[src/rtl/operand_fetch.sv]
// Decode/operand-fetch stage: latches IR, reads rs/rt from the register file, presents A/B over valid/ready.
// Also owns the RF write port (registered 1-cycle write pulse) and forwards that pulse into A/B.
module operand_fetch #(
    parameter int DATA_W = 32,
    parameter int ADDR_W = 5
) (
    input  logic              clk,
    input  logic              rst,
    input  logic              in_valid,
    output logic              in_ready,
    input  logic [31:0]       in_instr,
    output logic              out_valid,
    input  logic              out_ready,
    output logic [31:0]       out_instr,
    output logic [DATA_W-1:0] out_a,
    output logic [DATA_W-1:0] out_b,
    input  logic              wb_valid,
    input  logic [ADDR_W-1:0] wb_addr,
    input  logic [DATA_W-1:0] wb_data,
    output logic [ADDR_W-1:0] rf_read_address_0,
    output logic [ADDR_W-1:0] rf_read_address_1,
    input  logic [DATA_W-1:0] rf_read_data_0,
    input  logic [DATA_W-1:0] rf_read_data_1,
    output logic [ADDR_W-1:0] rf_write_address_0,
    output logic              rf_write_en,
    output logic [DATA_W-1:0] rf_write_data
);

    typedef enum logic [1:0] {
        S_IDLE  = 2'd0,
        S_READ  = 2'd1,
        S_VALID = 2'd2
    } state_t;

    state_t              state_q;
    logic [31:0]         ir_q;
    logic [DATA_W-1:0]   a_q, a_d;
    logic [DATA_W-1:0]   b_q, b_d;
    logic                out_valid_q;
    logic                wr_en_q;
    logic [ADDR_W-1:0]   wr_addr_q;
    logic [DATA_W-1:0]   wr_data_q;
    logic [ADDR_W-1:0]   rs, rt;
    logic                fwd_a, fwd_b;

    assign rs = ir_q[21 +: ADDR_W];
    assign rt = ir_q[16 +: ADDR_W];

    // A pending write pulse never targets r0, so a match alone implies a nonzero address.
    assign fwd_a = wr_en_q && (wr_addr_q == rs);
    assign fwd_b = wr_en_q && (wr_addr_q == rt);

    always_comb begin
        a_d = a_q;
        b_d = b_q;
        case (state_q)
            S_READ: begin
                if (rs == '0)      a_d = '0;
                else if (fwd_a)    a_d = wr_data_q;
                else               a_d = rf_read_data_0;
                if (rt == '0)      b_d = '0;
                else if (fwd_b)    b_d = wr_data_q;
                else               b_d = rf_read_data_1;
            end
            S_VALID: begin
                if (fwd_a && rs != '0) a_d = wr_data_q;
                if (fwd_b && rt != '0) b_d = wr_data_q;
            end
            default: ;
        endcase
    end

    always_ff @(posedge clk) begin
        if (rst) begin
            state_q     <= S_IDLE;
            ir_q        <= '0;
            a_q         <= '0;
            b_q         <= '0;
            out_valid_q <= 1'b0;
            wr_en_q     <= 1'b0;
            wr_addr_q   <= '0;
            wr_data_q   <= '0;
        end else begin
            // Writeback path runs independently of the operand FSM and is never stalled.
            wr_en_q <= wb_valid && (wb_addr != '0);
            if (wb_valid && (wb_addr != '0)) begin
                wr_addr_q <= wb_addr;
                wr_data_q <= wb_data;
            end
            a_q <= a_d;
            b_q <= b_d;
            case (state_q)
                S_IDLE: begin
                    if (in_valid) begin
                        ir_q    <= in_instr;
                        state_q <= S_READ;
                    end
                end
                S_READ: begin
                    state_q     <= S_VALID;
                    out_valid_q <= 1'b1;
                end
                S_VALID: begin
                    if (out_ready) begin
                        state_q     <= S_IDLE;
                        out_valid_q <= 1'b0;
                    end
                end
                default: begin
                    state_q     <= S_IDLE;
                    out_valid_q <= 1'b0;
                end
            endcase
        end
    end

    assign in_ready           = (state_q == S_IDLE);
    assign out_valid          = out_valid_q;
    assign out_instr          = ir_q;
    assign out_a              = a_q;
    assign out_b              = b_q;
    assign rf_read_address_0  = rs;
    assign rf_read_address_1  = rt;
    assign rf_write_address_0 = wr_addr_q;
    assign rf_write_en        = wr_en_q;
    assign rf_write_data      = wr_data_q;

endmodule

[config.mk]
export PLATFORM = ihp-sg13g2
export DESIGN_NAME = operand_fetch
export DESIGN_NICKNAME = d
export VERILOG_FILES = /design/src/rtl/operand_fetch.sv
export SDC_FILE = /design/constraint.sdc
export NUM_CORES = 1
export LEC_CHECK = 0
export BUFFER_PORTS_ARGS = -buffer_cell sg13g2_buf_2
export CAP_MARGIN = 20
export CORE_MARGIN = 20
export CORE_UTILIZATION = 52
export DETAILED_ROUTE_END_ITERATION = 6
export GPL_TIMING_DRIVEN = 0
export PLACE_DENSITY = 0.83
export SETUP_SLACK_MARGIN = 0.05
export SYNTH_ARGS = -nofsm -noshare
export SYNTH_HDL_FRONTEND = slang
export SYNTH_SLANG_ARGS = --single-unit
[constraint.sdc]
create_clock -name clk -period 1.5 [get_ports clk]
set_clock_uncertainty 0.15 [all_clocks]
set_input_delay 0.3 -clock clk [delete_from_list [all_inputs] [get_ports clk]]
set_output_delay 0.3 -clock clk [all_outputs]
set_load 0.02 [all_outputs]
[ihp-sg13g2_excerpts/config.mk]
# Excerpt of ihp-sg13g2/config.mk
# A value set with ?= is a default, which the design's own settings replace.
export DONT_USE_CELLS += \
sg13g2_lgcp_1 \
sg13g2_sighold \
sg13g2_slgcp_1 \
sg13g2_dfrbp_2
export CORE_MARGIN ?= 17.5
export PLACE_DENSITY ?= 0.65
export MIN_ROUTING_LAYER    ?= Metal2
export MAX_ROUTING_LAYER    ?= Metal5
[ihp-sg13g2_excerpts/tech.lef]
# Excerpt of ihp-sg13g2/lef/sg13g2_tech.lef
LAYER Metal1
  TYPE ROUTING ;
  DIRECTION HORIZONTAL ;
  PITCH 0.42 ;
  WIDTH 0.16 ;
END Metal1
LAYER Metal2
  TYPE ROUTING ;
  DIRECTION VERTICAL ;
  PITCH 0.48 ;
  WIDTH 0.20 ;
END Metal2
LAYER Metal3
  TYPE ROUTING ;
  DIRECTION HORIZONTAL ;
  PITCH 0.42 ;
  WIDTH 0.20 ;
END Metal3
LAYER Metal4
  TYPE ROUTING ;
  DIRECTION VERTICAL ;
  PITCH 0.48 ;
  WIDTH 0.20 ;
END Metal4
LAYER Metal5
  TYPE ROUTING ;
  DIRECTION HORIZONTAL ;
  PITCH 0.42 ;
  WIDTH 0.20 ;
END Metal5
# Excerpt of ihp-sg13g2/lef/sg13g2_stdcell.lef
SITE CoreSite
  CLASS CORE ;
  SIZE 0.48 BY 3.78 ;
END CoreSite
[ihp-sg13g2_excerpts/setRC.tcl]
# Excerpt of ihp-sg13g2/setRC.tcl
# Resistance in kohm and capacitance in pF, per um of wire. Final timing uses extracted values instead.
set_layer_rc -layer Metal2 -resistance 2.53519E-03 -capacitance 1.69121E-04
set_layer_rc -layer Metal3 -resistance 1.54329E-03 -capacitance 1.82832E-04
set_layer_rc -layer Metal4 -resistance 6.31424E-04 -capacitance 1.66454E-04
set_layer_rc -layer Metal5 -resistance 6.84051E-04 -capacitance 8.57431E-05
set_wire_rc -signal -resistance 2.07259E-03 -capacitance 1.73072E-04
set_wire_rc -clock -resistance 2.48603E-03 -capacitance 1.44812E-04
[ihp-sg13g2_excerpts/cells.lib]
/* Parts of the Liberty data used for synthesis and timing (excerpt, values as in the source).
   Cells: for some kinds of gate, the type with the most total area after synthesis of the first
   run. Some cells of the worst setup path after layout of the first run are included. Delay tables
   are given for some arcs of that path. Everything else is left out. */
/* ihp-sg13g2/lib/sg13g2_stdcell_typ_1p20V_25C.lib */
library (sg13g2_stdcell_typ_1p20V_25C) {
  delay_model : table_lookup;
  capacitive_load_unit (1,pf);
  leakage_power_unit : "1pW";
  time_unit : "1ns";
  voltage_unit : "1V";
  input_threshold_pct_fall : 50;
  input_threshold_pct_rise : 50;
  nom_temperature : 25;
  nom_voltage : 1.2;
  output_threshold_pct_fall : 50;
  output_threshold_pct_rise : 50;
  slew_lower_threshold_pct_fall : 20;
  slew_lower_threshold_pct_rise : 20;
  slew_upper_threshold_pct_fall : 80;
  slew_upper_threshold_pct_rise : 80;
  operating_conditions (sg13g2_stdcell_typ_1p20V_25C) {
    process : 1;
    temperature : 25;
    voltage : 1.2;
  }
  lu_table_template (TIMING_DELAY_7x7ds1) {
    variable_1 : input_net_transition;
    variable_2 : total_output_net_capacitance;
  }
  cell (sg13g2_a21oi_1) {
    area : 9.072;
    cell_leakage_power : 114.477;
    pin (Y) {
      direction : "output";
      function : "!((A1*A2)+B1)";
    }
    pin (A1) {
      direction : "input";
      capacitance : 0.00301392;
    }
    pin (A2) {
      direction : "input";
      capacitance : 0.00304949;
    }
    pin (B1) {
      direction : "input";
      capacitance : 0.00287829;
    }
  }
  cell (sg13g2_buf_8) {
    area : 23.5872;
    pin (X) {
      direction : "output";
      function : "A";
      timing () {
        related_pin : "A";
        timing_sense : positive_unate;
        timing_type : combinational;
        cell_fall (TIMING_DELAY_7x7ds1) {
          index_1 ("0.0186, 0.0966, 0.174, 0.3294, 0.6408, 1.263, 2.5074");
          index_2 ("0.001, 0.1872, 0.312, 0.5184, 0.864, 1.44, 2.4");
          values ( \
            "0.0630408, 0.128584, 0.164302, 0.222447, 0.319423, 0.480942, 0.749679", \
            "0.100198, 0.166951, 0.202729, 0.260967, 0.357986, 0.519298, 0.787991", \
            "0.124937, 0.193854, 0.229647, 0.287936, 0.384826, 0.546217, 0.814808", \
            "0.160674, 0.234479, 0.270332, 0.328381, 0.425315, 0.58644, 0.855168", \
            "0.209615, 0.292884, 0.329405, 0.386781, 0.483137, 0.643491, 0.912004", \
            "0.270826, 0.368124, 0.405768, 0.465241, 0.5607, 0.720198, 0.98756", \
            "0.347584, 0.465706, 0.509064, 0.569767, 0.666411, 0.82741, 1.09411" \
          );
        }
      }
    }
    pin (A) {
      direction : "input";
      capacitance : 0.00856578;
    }
  }
  cell (sg13g2_dfrbpq_1) {
    area : 48.9888;
    cell_leakage_power : 510.516;
    pin (Q) {
      direction : "output";
      function : "IQ";
    }
    pin (CLK) {
      direction : "input";
      capacitance : 0.00276968;
    }
    pin (D) {
      direction : "input";
      capacitance : 0.00141962;
    }
    pin (RESET_B) {
      direction : "input";
      capacitance : 0.00508666;
    }
    ff (IQ,IQN) {
      clear : "RESET_B'";
      clocked_on : "CLK";
      next_state : "D";
    }
  }
  cell (sg13g2_nand2_1) {
    area : 7.2576;
    cell_leakage_power : 81.2456;
    pin (Y) {
      direction : "output";
      function : "!(A*B)";
    }
    pin (A) {
      direction : "input";
      capacitance : 0.00288593;
    }
    pin (B) {
      direction : "input";
      capacitance : 0.00297812;
    }
  }
  cell (sg13g2_nor4_2) {
    area : 21.7728;
    pin (Y) {
      direction : "output";
      function : "!(A+B+C+D)";
      timing () {
        related_pin : "A";
        timing_sense : negative_unate;
        timing_type : combinational;
        cell_rise (TIMING_DELAY_7x7ds1) {
          index_1 ("0.0186, 0.0966, 0.174, 0.3294, 0.6408, 1.263, 2.5074");
          index_2 ("0.001, 0.0468, 0.078, 0.1296, 0.216, 0.36, 0.6");
          values ( \
            "0.111204, 0.386114, 0.570494, 0.875226, 1.38517, 2.23498, 3.65122", \
            "0.13666, 0.41212, 0.597162, 0.9026, 1.41326, 2.26325, 3.67965", \
            "0.153314, 0.431654, 0.616906, 0.92241, 1.43355, 2.28362, 3.69974", \
            "0.175937, 0.465974, 0.651832, 0.95763, 1.47227, 2.31937, 3.73643", \
            "0.202236, 0.523651, 0.715443, 1.02435, 1.53574, 2.3867, 3.80406", \
            "0.226634, 0.61119, 0.819002, 1.14323, 1.66535, 2.51877, 3.93516", \
            "0.251214, 0.738489, 0.981652, 1.3404, 1.89618, 2.77534, 4.20275" \
          );
        }
      }
    }
    pin (A) {
      direction : "input";
      capacitance : 0.00575888;
    }
    pin (B) {
      direction : "input";
      capacitance : 0.00571716;
    }
    pin (C) {
      direction : "input";
      capacitance : 0.00567206;
    }
    pin (D) {
      direction : "input";
      capacitance : 0.00553397;
    }
  }
}
The excerpt's cells in the synthesized netlist of the first run
cells by type
  library cell      count  area of all instances (sq um)
  dfrbpq_1          137    6711.5
  nand2_1           141    1023.3
  a21oi_1           70     635.0
  buf_8             8      188.7
  nor4_2            1      21.8
  other types (25)  511    4751.9
  total             868    13332.2

Cell delays on the worst setup path of the routed design of the first run
With extracted wires. A load is pins plus wire; the timer also models wire resistance, so a delay can differ from the table's value at that load.

start of the path
  path kind = flip-flop to flip-flop
  launch clock arrival = 0.3719 ns

arcs
  library cell  timing arc  transitions  input wire delay (ns)  input transition (ns)  load (pF)  cell delay (ns)  arrival at the output (ns)
  dfrbpq_2      CLK->Q      rise->fall   0.0000                 0.0279                 0.0267     0.2060           0.5779
  xor2_1        B->X        fall->fall   0.0002                 0.0534                 0.0142     0.1310           0.7091
  buf_1         A->X        fall->fall   0.0002                 0.1029                 0.0116     0.1139           0.8232
  nor4_2        A->Y        fall->rise   0.0002                 0.0463                 0.0188     0.2269           1.0503
  nand2_2       B->Y        rise->fall   0.0003                 0.2180                 0.0203     0.1347           1.1853
  buf_8         A->X        fall->fall   0.0004                 0.1096                 0.0287     0.1142           1.2998
  buf_8         A->X        fall->fall   0.0007                 0.0288                 0.0273     0.0770           1.3776
  buf_8         A->X        fall->fall   0.0006                 0.0255                 0.0475     0.0823           1.4606
  o21ai_1       A2->Y       fall->rise   0.0001                 0.0322                 0.0161     0.1709           1.6315
  a221oi_1      C1->Y       rise->fall   0.0004                 0.1900                 0.0098     0.1042           1.7362

end of the path
  arrival time = 1.7363 ns
  data required time = 1.5771 ns
  setup slack = -0.1592 ns

==> metrics.txt, run 1 <==
# TYPE chip_impl_metric gauge
chip_impl_metric{name="cts-buffers-inserted",unit=""} 49
chip_impl_info{name="leading_cell_types_in_the_layout_fill_and_taps_excluded",value="sg13g2_buf_2 (307), sg13g2_nand2_1 (139), sg13g2_tiehi (137)"} 1
chip_impl_metric{name="placedInstanceArea",unit="um^2"} 17300
chip_impl_metric{name="io_buffers",unit=""} 282
chip_impl_info{name="critPathCaptureType",value="flop"} 1
chip_impl_metric{name="crit_path_max_fanout",unit=""} 8
chip_impl_metric{name="hold_slack",unit="ns"} 0.0131
chip_impl_metric{name="power_density",unit="nW/um^2"} 527
chip_impl_metric{name="fill_cells",unit=""} 552
chip_impl_metric{name="timing_hold_violations_final",unit=""} 0
chip_impl_metric{name="post_route_cells_drive_above_1_share",unit=""} 0.357
chip_impl_metric{name="maxSlewHeadroom",unit=""} 0.895
chip_impl_metric{name="area_growth_from_synthesis_to_final_layout",unit="%"} 70.2
chip_impl_info{name="rsz0062_at_grt",value="true"} 1
chip_impl_info{name="layout_commonest_cell",value="sg13g2_buf_2"} 1
chip_impl_metric{name="wl_metal2",unit="um"} 27200
chip_impl_info{name="cts-root-buf",value="sg13g2_buf_8"} 1
chip_impl_metric{name="clock_path_buffers",unit=""} 3
chip_impl_info{name="critical_path_start_end_classification",value="reg -> reg"} 1
chip_impl_metric{name="place_congestion",unit=""} 0.620
chip_impl_metric{name="drt.antenna.violating_nets",unit=""} 0
chip_impl_metric{name="global_route_wire_length_before_repair",unit="um"} 69300
chip_impl_metric{name="final_nets",unit=""} 1665
chip_impl_metric{name="final_wirelength",unit="um"} 56400
chip_impl_metric{name="drt-pass1-iter-count",unit=""} 5
chip_impl_metric{name="min_delay_path_depth",unit=""} 3
chip_impl_info{name="endpoint_of_the_lowest_slack_register_to_register_path",value="out_b[20]"} 1
chip_impl_metric{name="rr_worst_depth",unit=""} 9
chip_impl_metric{name="fp-row-count",unit=""} 41
chip_impl_info{name="launch_instance_of_the_worst_min_delay_path",value="rf_read_data_0[0]"} 1
chip_impl_metric{name="htree_num_levels",unit=""} 5
chip_impl_info{name="netlist_top_cells_area",value="sg13g2_dfrbpq_1 (50%), sg13g2_nand2_1 (7.7%), sg13g2_a21oi_1 (4.8%)"} 1
chip_impl_metric{name="synth.top_cell.area_share",unit=""} 0.503
chip_impl_metric{name="postSynthRegisterBits",unit=""} 137
chip_impl_info{name="startpoint_type",value="flop"} 1
chip_impl_metric{name="ys_warn_count",unit=""} 1
chip_impl_metric{name="fin_area",unit="um^2"} 22700
chip_impl_metric{name="gr-total-overflow",unit=""} 0
chip_impl_info{name="synth_top_cell_by_area",value="sg13g2_dfrbpq_1"} 1
chip_impl_metric{name="grt_max_degree",unit=""} 17
chip_impl_metric{name="power.static_leakage",unit="uW"} 0.412
chip_impl_metric{name="area.sequential",unit="um^2"} 6740
chip_impl_metric{name="place.detailed.hpwl",unit="um"} 33100
chip_impl_metric{name="placeableCoreArea",unit="um^2"} 24800
chip_impl_metric{name="clk_pin_slew",unit="ns"} 0.03
chip_impl_metric{name="area_of_combinational_cells_with_multiple_inputs",unit="um^2"} 5920
chip_impl_metric{name="cts_num_sinks",unit=""} 137
chip_impl_info{name="critical_path.reg2reg.startpoint",value="out_instr[19]"} 1
chip_impl_info{name="worst_hold_path_type",value="in -> reg"} 1
chip_impl_metric{name="clock_latency",unit="ns"} 0.37
chip_impl_metric{name="final_max_slew_viol_count",unit=""} 0
chip_impl_metric{name="grt.total_usage",unit=""} 0.156
chip_impl_metric{name="placed_cells",unit=""} 1351
chip_impl_metric{name="synth_area",unit="um^2"} 13300
chip_impl_metric{name="layout_min_cycle_time",unit="ns"} 1.66
chip_impl_metric{name="post-route-period-util",unit=""} 1.11
chip_impl_metric{name="dieArea",unit="um^2"} 40000
chip_impl_info{name="hold_path_end",value="out_a[0]"} 1
chip_impl_metric{name="vdd.ir_drop.worst",unit="mV"} 13.2
chip_impl_metric{name="worstPathArrival",unit="ns"} 1.74
chip_impl_metric{name="routedWlPerCell",unit="um"} 36.8
chip_impl_metric{name="initial_standard_cell_utilization_of_the_core",unit=""} 0.538
chip_impl_metric{name="cap_violations",unit=""} 0
chip_impl_metric{name="fanout_violations",unit=""} 1
chip_impl_metric{name="grt_antenna_before_repair",unit=""} 0
chip_impl_info{name="failed_checks",value="max-fanout violations, negative setup slack"} 1
chip_impl_metric{name="floorplan.tapcells",unit=""} 0
chip_impl_metric{name="routed-via-count",unit=""} 10100
chip_impl_metric{name="metal3WireLength",unit="um"} 22100
chip_impl_metric{name="post_synth_num_cell_types",unit=""} 30
chip_impl_metric{name="die_w",unit="um"} 200
chip_impl_metric{name="io_pins",unit=""} 284
chip_impl_metric{name="worst-endpoint-required",unit="ns"} 1.58
chip_impl_metric{name="detailroute.wirelength.metal4",unit="um"} 6900
chip_impl_metric{name="grt_pass1_vias",unit=""} 8874
chip_impl_metric{name="max_freq",unit="GHz"} 0.603
chip_impl_metric{name="syn_avg_cell_area",unit="um^2"} 15.4
chip_impl_metric{name="finalSetupViolCount",unit=""} 39
chip_impl_metric{name="netlist_instances",unit=""} 868
chip_impl_metric{name="worst-slew-pin-transition",unit="ns"} 0.264
chip_impl_metric{name="rrSetupSlack",unit="ns"} -0.16
chip_impl_metric{name="floorplan.die.height",unit="um"} 200
chip_impl_metric{name="antennaDiodeCount",unit=""} 0
chip_impl_metric{name="first_iter_violations",unit=""} 1113
chip_impl_metric{name="stdcell_count",unit=""} 1534
chip_impl_info{name="outcome",value="finished with violations"} 1
chip_impl_info{name="tritoncts_clock_tree",value="done"} 1
chip_impl_metric{name="ys_seq_area_frac",unit=""} 0.503
chip_impl_metric{name="post_route_setup_slack",unit="ns"} -0.159
chip_impl_metric{name="drt_drc_violations_left",unit=""} 0
chip_impl_metric{name="route.detailed.vias_per_inst",unit=""} 6.57
-- layer usage --
layer | share of wire | vias up | global-route usage
Metal2 | 0.48 | 4877 | 0.409
Metal4 | 0.12 | 39 | 0.0115
Metal3 | 0.39 | 929 | 0.225
Metal5 | 0.0030 | - | 0
Metal1 | - | 4234 | -
-- layout make-up --
class,count,area share
sequential,137,0.297
multi-input combinational,545,0.261
timing repair buffer,472,0.247
clock buffer,49,0.0663
buffer,86,0.0587
tie,137,0.0438
inverter,99,0.0237
clock inverter,9,0.00216
-- state kept, by name, summed over array words and instances (netlist names) --
signal	cells
out_a	32
out_b	32
out_instr	32
out_valid	1
rf_write_address_0	5
rf_write_data	32
rf_write_en	1
state_q	2
-- cell usage after synthesis, drive strengths merged --
cell / instances
mux2: 32
and3: 2
nand3b: 1
or2: 2
a21oi: 72
nand2b: 2
a221oi: 33
and4: 1
nor3: 67
and2: 1
nor2b: 4
nor4: 36
nand2: 142
buf: 86
xor2: 10
o21ai: 65
nor2: 40
nand4: 1
inv: 99
or4: 1
dfrbpq: 137
nand3: 33
tiehi: 1
-- per-stage QoR --
step                TNS (ns)  power [uW]  utilization  setup slack [ns]
finish                 -2.15       12000        0.916            -0.159
global route           -3.87       12200        0.916            -0.170
global placement       -2.24        6580        0.681           -0.0767
floorplan                  0        6070            -            0.0856
CTS                        0       11400        0.838            0.0114
detailed placement    -17.90        6660        0.700            -0.401
-- what timing repair did --
action	4_1_cts	5_1_grt
setup buffers	23	30
setup endpoints to repair	72	97
pin swaps	22	81
endpoints found under the hold margin	70	4
resized for setup	111	187
hold buffers	70	4
-- worst max-delay path: stages, from the launching register on --
cell and delay (ns):
sg13g2_dfrbpq_2 0.21, sg13g2_xor2_1 0.13, sg13g2_buf_1 0.11, sg13g2_nor4_2 0.23
sg13g2_nand2_2 0.13, sg13g2_buf_8 0.11, sg13g2_buf_8 0.08, sg13g2_buf_8 0.08
sg13g2_o21ai_1 0.17, sg13g2_a221oi_1 0.10
-- where the power goes --
| part | total (uW) | internal [uW] | switching [uW] |
|---|---|---|---|
| clock | 4670 | 3180 | 1490 |
| combinational | 1880 | 875 | 1000 |
| sequential | 5410 | 5260 | 149 |
-- cells by family (layout without fill, tap and decap cells) --
kind of cell / count (synthesis) / after routing / synth area share
other cells: 1 / 137 / 0.000544
mux: 32 / 32 / 0.0435
compound gates: 170 / 170 / 0.130
xor+xnor: 10 / 10 / 0.0109
simple gates: 333 / 333 / 0.210
flops: 137 / 137 / 0.503
buf+inv: 185 / 715 / 0.102
-- how the worst max path moves through the flow --
| stage | cells past startpoint | end | slack [ns] | from |
|---|---|---|---|---|
| after global routing | 8 | out_b[20] | -0.17 | out_instr[19] |
| after global placement | 7 | out_b[4] | -0.08 | out_instr[17] |
| after detailed placement | 10 | rf_write_data[28] | -0.40 | wb_addr[0] |
| after floorplan | 7 | out_b[10] | 0.09 | out_instr[17] |
| after CTS | 8 | out_b[20] | 0.01 | rf_write_address_0[0] |
| final | 9 | out_b[20] | -0.16 | out_instr[19] |
Power figures use the tool's default switching activity.
==> run 2: changes to the inputs <==
--- a/config.mk
+++ b/config.mk
@@ -5,13 +5,14 @@
 export SDC_FILE = /design/constraint.sdc
 export NUM_CORES = 1
 export LEC_CHECK = 0
+export ABC_AREA = 1
 export BUFFER_PORTS_ARGS = -buffer_cell sg13g2_buf_2
 export CAP_MARGIN = 20
 export CORE_MARGIN = 20
-export CORE_UTILIZATION = 52
+export CORE_UTILIZATION = 53
 export DETAILED_ROUTE_END_ITERATION = 6
 export GPL_TIMING_DRIVEN = 0
-export PLACE_DENSITY = 0.83
+export PLACE_DENSITY = 0.82
 export SETUP_SLACK_MARGIN = 0.05
 export SYNTH_ARGS = -nofsm -noshare
 export SYNTH_HDL_FRONTEND = slang
==> metrics.txt, run 2 <==
# TYPE chip_impl_metric gauge
chip_impl_metric{name="die_w",unit="um"} 209
chip_impl_info{name="crit_path_frequent_cell",value="sg13g2_nand2_2"} 1
chip_impl_metric{name="maxSlewHeadroom",unit=""} 0.902
chip_impl_info{name="rsz0062_at_grt",value="true"} 1
chip_impl_metric{name="grt_max_degree",unit=""} 17
chip_impl_metric{name="critical_path.n_buffers_inverters",unit=""} 3
chip_impl_metric{name="global_route_wire_length_before_repair",unit="um"} 74500
chip_impl_metric{name="post-layout-total-power",unit="uW"} 12500
chip_impl_info{name="tritoncts_clock_tree",value="done"} 1
chip_impl_info{name="leading_cell_types_in_the_layout_fill_and_taps_excluded",value="sg13g2_buf_2 (342), sg13g2_nand2_1 (176), sg13g2_tiehi (137)"} 1
chip_impl_info{name="top_layer",value="Metal4"} 1
chip_impl_metric{name="timing_hold_violations_final",unit=""} 0
chip_impl_metric{name="worst_path_largest_cell_delay",unit="ns"} 0.21
chip_impl_metric{name="xor_xnor_portion_of_the_synthesized_cell_area",unit=""} 0.00577
chip_impl_info{name="cp_cell_sequence",value="xnor2_1 -> nand2_2 -> nor2_2 -> nand3_1 -> buf_8 -> nand2_2 -> buf_8 -> buf_16 -> nand2_2 -> nor2_2 -> nor2_1"} 1
chip_impl_info{name="cts-root-buf",value="sg13g2_buf_8"} 1
chip_impl_metric{name="fanout_violations",unit=""} 1
chip_impl_metric{name="cts-buffers-inserted",unit=""} 49
chip_impl_metric{name="grt_antenna_before_repair",unit=""} 0
chip_impl_metric{name="drt-pass1-iter-count",unit=""} 5
chip_impl_metric{name="cts_num_sinks",unit=""} 137
chip_impl_metric{name="area_growth_from_synthesis_to_final_layout",unit="%"} 55.4
chip_impl_metric{name="io_pins",unit=""} 284
chip_impl_metric{name="clk_pin_slew",unit="ns"} 0.03
chip_impl_metric{name="stdcell_count",unit=""} 1759
chip_impl_info{name="outcome",value="finished with violations"} 1
chip_impl_metric{name="synth_mux_area_frac",unit=""} 0
chip_impl_metric{name="final_nets",unit=""} 1890
chip_impl_metric{name="crit_path_max_fanout",unit=""} 8
chip_impl_metric{name="wl_metal2",unit="um"} 26000
chip_impl_info{name="failed_checks",value="max-fanout violations, negative setup slack"} 1
chip_impl_metric{name="routed-via-count",unit=""} 10300
chip_impl_metric{name="fin_area",unit="um^2"} 23400
chip_impl_info{name="startpoint_type",value="flop"} 1
chip_impl_info{name="synthMostInstantiatedCell",value="sg13g2_nor2_1"} 1
chip_impl_metric{name="power.static_leakage",unit="uW"} 0.490
chip_impl_info{name="worst_hold_path_type",value="in -> reg"} 1
chip_impl_metric{name="htree_num_levels",unit=""} 5
chip_impl_metric{name="worstPathArrival",unit="ns"} 1.63
chip_impl_metric{name="floorplan.die.height",unit="um"} 209
chip_impl_info{name="layout_commonest_cell",value="sg13g2_buf_2"} 1
chip_impl_metric{name="worst-endpoint-required",unit="ns"} 1.60
chip_impl_metric{name="antennaDiodeCount",unit=""} 0
chip_impl_metric{name="gr-total-overflow",unit=""} 0
chip_impl_metric{name="area_fraction_in_compound_gates_after_synthesis",unit=""} 0.124
chip_impl_info{name="netlist_top_cells_area",value="sg13g2_dfrbpq_1 (44%), sg13g2_nor2_1 (9.6%), sg13g2_nand2_1 (8.7%)"} 1
chip_impl_info{name="post_synth_most_frequent_cells",value="sg13g2_nor2_1 (200), sg13g2_nand2_1 (180), sg13g2_dfrbpq_1 (137)"} 1
chip_impl_info{name="critical_path_start_end_classification",value="reg -> reg"} 1
chip_impl_metric{name="cap_violations",unit=""} 0
chip_impl_metric{name="placeableCoreArea",unit="um^2"} 27400
chip_impl_metric{name="detailroute.wirelength.metal4",unit="um"} 5110
chip_impl_metric{name="syn_avg_cell_area",unit="um^2"} 13.6
chip_impl_metric{name="ys_seq_area_frac",unit=""} 0.445
chip_impl_metric{name="power_density",unit="nW/um^2"} 535
chip_impl_metric{name="clock_path_buffers",unit=""} 3
chip_impl_metric{name="final_wirelength",unit="um"} 53800
chip_impl_metric{name="drt.antenna.violating_nets",unit=""} 0
chip_impl_metric{name="first_iter_violations",unit=""} 832
chip_impl_info{name="critPathCaptureType",value="flop"} 1
chip_impl_metric{name="finalSetupTns",unit="ns"} -0.220
chip_impl_metric{name="dieArea",unit="um^2"} 43600
chip_impl_metric{name="fp-row-count",unit=""} 43
chip_impl_metric{name="floorplan.tapcells",unit=""} 0
chip_impl_metric{name="synth_area",unit="um^2"} 15100
chip_impl_metric{name="pre_cts_ws",unit="ns"} -0.364
chip_impl_metric{name="post_synth_num_cell_types",unit=""} 20
chip_impl_metric{name="routedWlPerCell",unit="um"} 30.6
chip_impl_metric{name="placedInstanceArea",unit="um^2"} 19200
chip_impl_metric{name="grt.total_usage",unit=""} 0.155
chip_impl_metric{name="max_freq",unit="GHz"} 0.655
chip_impl_metric{name="worst-slew-pin-transition",unit="ns"} 0.245
chip_impl_metric{name="post-route-period-util",unit=""} 1.02
chip_impl_metric{name="synth.top_cell.area_share",unit=""} 0.445
chip_impl_metric{name="route.detailed.vias_per_inst",unit=""} 5.84
chip_impl_metric{name="postSynthRegisterBits",unit=""} 137
chip_impl_info{name="critPathSlowestCell",value="sg13g2_dfrbpq_2"} 1
chip_impl_info{name="synth_top_cell_by_area",value="sg13g2_dfrbpq_1"} 1
chip_impl_metric{name="grt_pass1_vias",unit=""} 9911
chip_impl_metric{name="netlist_instances",unit=""} 1109
chip_impl_metric{name="vdd.ir_drop.worst",unit="mV"} 18.6
chip_impl_metric{name="metal3WireLength",unit="um"} 22700
chip_impl_metric{name="layout_min_cycle_time",unit="ns"} 1.53
chip_impl_metric{name="io_buffers",unit=""} 282
chip_impl_metric{name="placed_cells",unit=""} 1611
chip_impl_info{name="synth_comb_area_leader",value="simple AND/OR/NAND/NOR gates"} 1
chip_impl_metric{name="initial_standard_cell_utilization_of_the_core",unit=""} 0.551
chip_impl_metric{name="clock_latency",unit="ns"} 0.37
chip_impl_metric{name="finalSetupViolCount",unit=""} 17
chip_impl_metric{name="post_route_setup_slack",unit="ns"} -0.0261
chip_impl_metric{name="ys_warn_count",unit=""} 1
chip_impl_metric{name="post_route_cells_drive_above_1_share",unit=""} 0.372
chip_impl_info{name="crit_family",value="simple AND/OR/NAND/NOR gates"} 1
chip_impl_metric{name="drt_drc_violations_left",unit=""} 0
chip_impl_metric{name="final_max_slew_viol_count",unit=""} 0
chip_impl_metric{name="place_congestion",unit=""} 0.628
chip_impl_metric{name="synth_simple_gate_area_frac",unit=""} 0.330
chip_impl_info{name="synthFlopType",value="sg13g2_dfrbpq_1"} 1
chip_impl_metric{name="place.detailed.hpwl",unit="um"} 37600
## run 2: changes by cell type in the layout (fill, tap and decap cells not counted), moves of 36 or more
cell,before,now
sg13g2_nand2_1,139,176
sg13g2_nor2_2,26,100
sg13g2_nand2_2,3,66
sg13g2_a21oi_1,69,127
sg13g2_nand3b_1,1,64
sg13g2_nor3_2,36,0
sg13g2_nor2_1,14,109
## run 2: tightest hold or removal path: stages
cell            delay [ns]
sg13g2_buf_2          0.06
sg13g2_o21ai_1        0.09
sg13g2_a21oi_1        0.03
## run 2: what timing repair did
item | in CTS | in global routing
pin swaps | 30 | 62
endpoints found under the hold margin | 68 | 0
setup endpoints to repair | 65 | 100
resized for setup | 136 | 131
hold buffers | 66 | 0
setup buffers | 11 | 13
## run 2: path summary, 6_finish.rpt
path / from / to / slack, ns / cells after the start
max: rf_write_address_0[2] / out_a[0] / -0.03 / 11
min: wb_data[0] / rf_write_data[0] / 0.008 / 3
max reg2reg: rf_write_address_0[2] / out_a[0] / -0.03 / 11
min reg2reg: out_instr[27] / out_instr[27] / 0.15 / 2
## run 2: layer usage
metal | GRT usage | vias up
Metal5 | 0 | -
Metal4 | 0.0121 | 0
Metal3 | 0.235 | 657
Metal2 | 0.391 | 4794
Metal1 | - | 4827
## run 2: layout make-up
| type | count | area (um^2) |
|---|---|---|
| buffer | 100 | 1140 |
| clock buffer | 49 | 1500 |
| tie | 137 | 994 |
| sequential | 137 | 6740 |
| inverter | 74 | 417 |
| timing repair buffer | 456 | 5270 |
| clock inverter | 9 | 49.0 |
| fill | 948 | 3940 |
| multi-input combinational | 797 | 7320 |
## run 2: metrics by stage
stage / utilization / hold WS, ns
after CTS: 0.825 / 0.000197
after floorplan: - / 0.175
after detailed placement: 0.703 / 0.129
final: 0.856 / 0.00803
after global placement: 0.680 / 0.126
after global routing: 0.856 / 0.00187
## run 2: cell families (layout without fill, tap and decap cells)
kind of cell / after synthesis / in the layout
compound gates: 207 / 207
xor+xnor: 6 / 6
flops: 137 / 137
other cells: 1 / 137
simple gates: 584 / 584
buf+inv: 174 / 688
## run 2: power breakdown
group	internal, uW	switching (uW)
combinational	1110	1410
clock	3180	1430
sequential	5300	122
==> run 3: changes to the inputs <==
--- a/config.mk
+++ b/config.mk
@@ -8,6 +8,7 @@
 export ABC_AREA = 1
 export BUFFER_PORTS_ARGS = -buffer_cell sg13g2_buf_2
 export CAP_MARGIN = 20
+export CORE_ASPECT_RATIO = 0.9
 export CORE_MARGIN = 20
 export CORE_UTILIZATION = 53
 export DETAILED_ROUTE_END_ITERATION = 6
==> metrics.txt, run 3 (synthesis results as in run 2) <==
# TYPE chip_impl_metric gauge
chip_impl_info{name="outcome",value="finished with violations"} 1
chip_impl_info{name="failed_checks",value="negative hold slack, max-fanout violations, negative setup slack"} 1
chip_impl_metric{name="placeableCoreArea",unit="um^2"} 27500
chip_impl_metric{name="floorplan.tapcells",unit=""} 0
chip_impl_info{name="critical_path_start_end_classification",value="reg -> reg"} 1
chip_impl_metric{name="post-route-period-util",unit=""} 1.01
chip_impl_metric{name="placedInstanceArea",unit="um^2"} 19200
chip_impl_metric{name="maxSlewHeadroom",unit=""} 0.905
chip_impl_metric{name="layout_min_cycle_time",unit="ns"} 1.52
chip_impl_metric{name="finalSetupTns",unit="ns"} -0.151
chip_impl_info{name="tritoncts_clock_tree",value="done"} 1
chip_impl_metric{name="worst-endpoint-required",unit="ns"} 1.60
chip_impl_info{name="hold_path_end",value="out_instr[15]"} 1
chip_impl_metric{name="place.detailed.hpwl",unit="um"} 38600
chip_impl_metric{name="dieArea",unit="um^2"} 43600
chip_impl_info{name="endpoint_of_the_lowest_slack_register_to_register_path",value="out_a[26]"} 1
chip_impl_metric{name="hold_slack",unit="ns"} -0.00420
chip_impl_metric{name="final_wirelength",unit="um"} 57300
chip_impl_metric{name="cts-buffers-inserted",unit=""} 49
chip_impl_metric{name="io_pins",unit=""} 284
chip_impl_metric{name="floorplan.die.height",unit="um"} 200
chip_impl_metric{name="grt_pass1_vias",unit=""} 9852
chip_impl_metric{name="initial_standard_cell_utilization_of_the_core",unit=""} 0.548
chip_impl_metric{name="fanout_violations",unit=""} 1
chip_impl_metric{name="post_route_cells_drive_above_1_share",unit=""} 0.374
chip_impl_metric{name="die_w",unit="um"} 218
chip_impl_metric{name="clock_path_buffers",unit=""} 3
chip_impl_info{name="worst_hold_path_type",value="in -> reg"} 1
chip_impl_metric{name="drt_drc_violations_left",unit=""} 0
chip_impl_metric{name="clk_pin_slew",unit="ns"} 0.03
chip_impl_metric{name="pre_cts_ws",unit="ns"} -0.395
chip_impl_metric{name="route.detailed.vias_per_inst",unit=""} 6.06
chip_impl_info{name="cts-root-buf",value="sg13g2_buf_8"} 1
chip_impl_metric{name="worstPathArrival",unit="ns"} 1.62
chip_impl_metric{name="timing_hold_violations_final",unit=""} 1
chip_impl_metric{name="vdd.ir_drop.worst",unit="mV"} 13.1
chip_impl_metric{name="worst-slew-pin-transition",unit="ns"} 0.238
chip_impl_metric{name="routedWlPerCell",unit="um"} 32.4
chip_impl_metric{name="io_buffers",unit=""} 282
chip_impl_metric{name="min_delay_path_depth",unit=""} 3
chip_impl_metric{name="fp-row-count",unit=""} 41
chip_impl_metric{name="drt-pass1-iter-count",unit=""} 5
chip_impl_metric{name="gr-total-overflow",unit=""} 0
chip_impl_metric{name="rrSetupSlack",unit="ns"} -0.02
chip_impl_metric{name="power.static_leakage",unit="uW"} 0.496
chip_impl_metric{name="grt_max_degree",unit=""} 17
chip_impl_metric{name="antennaDiodeCount",unit=""} 0
chip_impl_info{name="launch_instance_of_the_worst_min_delay_path",value="in_instr[15]"} 1
chip_impl_metric{name="fin_area",unit="um^2"} 23500
chip_impl_metric{name="clock_latency",unit="ns"} 0.37
chip_impl_metric{name="cts_num_sinks",unit=""} 137
chip_impl_metric{name="htree_num_levels",unit=""} 5
chip_impl_metric{name="drt.antenna.violating_nets",unit=""} 0
chip_impl_metric{name="place_congestion",unit=""} 0.598
chip_impl_info{name="layout_commonest_cell",value="sg13g2_buf_2"} 1
chip_impl_info{name="critical_path.reg2reg.startpoint",value="rf_write_address_0[0]"} 1
chip_impl_metric{name="cap_violations",unit=""} 0
chip_impl_metric{name="rr_worst_depth",unit=""} 12
chip_impl_metric{name="post_route_setup_slack",unit="ns"} -0.0207
chip_impl_metric{name="global_route_wire_length_before_repair",unit="um"} 76300
chip_impl_metric{name="final_nets",unit=""} 1898
chip_impl_metric{name="power_density",unit="nW/um^2"} 539
chip_impl_metric{name="finalSetupViolCount",unit=""} 16
chip_impl_info{name="leading_cell_types_in_the_layout_fill_and_taps_excluded",value="sg13g2_buf_2 (340), sg13g2_nand2_1 (172), sg13g2_tiehi (137)"} 1
chip_impl_metric{name="area_growth_from_synthesis_to_final_layout",unit="%"} 55.6
chip_impl_metric{name="routed-via-count",unit=""} 10700
chip_impl_metric{name="final_max_slew_viol_count",unit=""} 0
chip_impl_metric{name="crit_path_max_fanout",unit=""} 8
chip_impl_info{name="critPathCaptureType",value="flop"} 1
chip_impl_metric{name="grt.total_usage",unit=""} 0.157
chip_impl_metric{name="grt_antenna_before_repair",unit=""} 0
chip_impl_metric{name="first_iter_violations",unit=""} 1208
chip_impl_info{name="startpoint_type",value="flop"} 1
chip_impl_info{name="rsz0062_at_grt",value="true"} 1
chip_impl_metric{name="max_freq",unit="GHz"} 0.658
==> run 3: changes by cell type in the layout (fill, tap and decap cells not counted) <==
cell / previous run / this run
sg13g2_dlygate4sd3_1: 66 / 65
sg13g2_buf_1: 80 / 82
sg13g2_buf_8: 69 / 74
sg13g2_inv_4: 1 / 2
sg13g2_buf_16: 27 / 23
sg13g2_nor2_2: 100 / 101
sg13g2_nand2_2: 66 / 70
sg13g2_nand2_1: 176 / 172
sg13g2_inv_2: 5 / 4
sg13g2_buf_4: 21 / 29
sg13g2_a21oi_1: 127 / 132
sg13g2_nor2_1: 109 / 108
sg13g2_a21oi_2: 8 / 3
sg13g2_buf_2: 342 / 340
==> run 3: worst max-delay path: stages (launching register included) <==
cell and delay (ns):
sg13g2_dfrbpq_2 0.21, sg13g2_inv_4 0.04, sg13g2_nand2_1 0.04, sg13g2_nand3_1 0.11, sg13g2_nor2_2 0.13, sg13g2_nand3_1 0.13, sg13g2_buf_4 0.14, sg13g2_nand2_2 0.11
sg13g2_buf_8 0.11, sg13g2_buf_16 0.08, sg13g2_nand2_2 0.05, sg13g2_nor2_2 0.07, sg13g2_nor2_1 0.05
==> run 3: how the worst max path moves through the flow <==
| stage | start | to | slack [ns] | depth (start not counted) |
|---|---|---|---|---|
| global route | rf_write_address_0[0] | out_a[5] | -0.10 | 12 |
| floorplan | rf_write_address_0[4] | out_a[23] | 0.27 | 10 |
| global placement | rst | out_a[14] | -0.04 | 6 |
| finish | rf_write_address_0[0] | out_a[26] | -0.02 | 12 |
| CTS | state_q[1] | out_b[13] | 0.04 | 10 |
| detailed placement | wb_addr[4] | rf_write_address_0[1] | -0.40 | 10 |
==> run 3: timing repair <==
action                                 4_1_cts  5_1_grt
hold buffers                                63        2
gates resized for setup                    107      171
setup endpoints to repair                   83      100
setup buffers                               15       18
endpoints found under the hold margin       65        2
pin swaps                                    5       82
==> run 3: power breakdown <==
part / switching (uW) / total [uW] / internal (uW)
Sequential: 130 / 5430 / 5300
Clock: 1470 / 4650 / 3180
Combinational: 1450 / 2570 / 1120
==> run 3: area by class of cell <==
class                           count  area [um^2]
Multi-Input combinational cell    797         7320
Fill cell                         970         4060
Tie cell                          137          994
Timing Repair Buffer              465         5270
Buffer                             99         1170
Clock inverter                      9         49.0
Inverter                           74          421
Sequential cell                   137         6740
Clock buffer                       49         1500
==> run 3: stage by stage <==
step / power, uW / std cells / utilization
floorplan: 6540 / 1245 / -
global placement: 7190 / 1527 / 0.677
finish: 12600 / 1767 / 0.853
detailed placement: 7350 / 1611 / 0.699
global route: 13000 / 1767 / 0.853
CTS: 12100 / 1747 / 0.813
==> run 3: metal layers <==
layer	track usage	vias to the layer above	routed length, um
Metal5	0	-	184
Metal4	0.0187	34	6920
Metal3	0.230	863	22400
Metal2	0.406	4958	27800
Metal1	-	4855	-
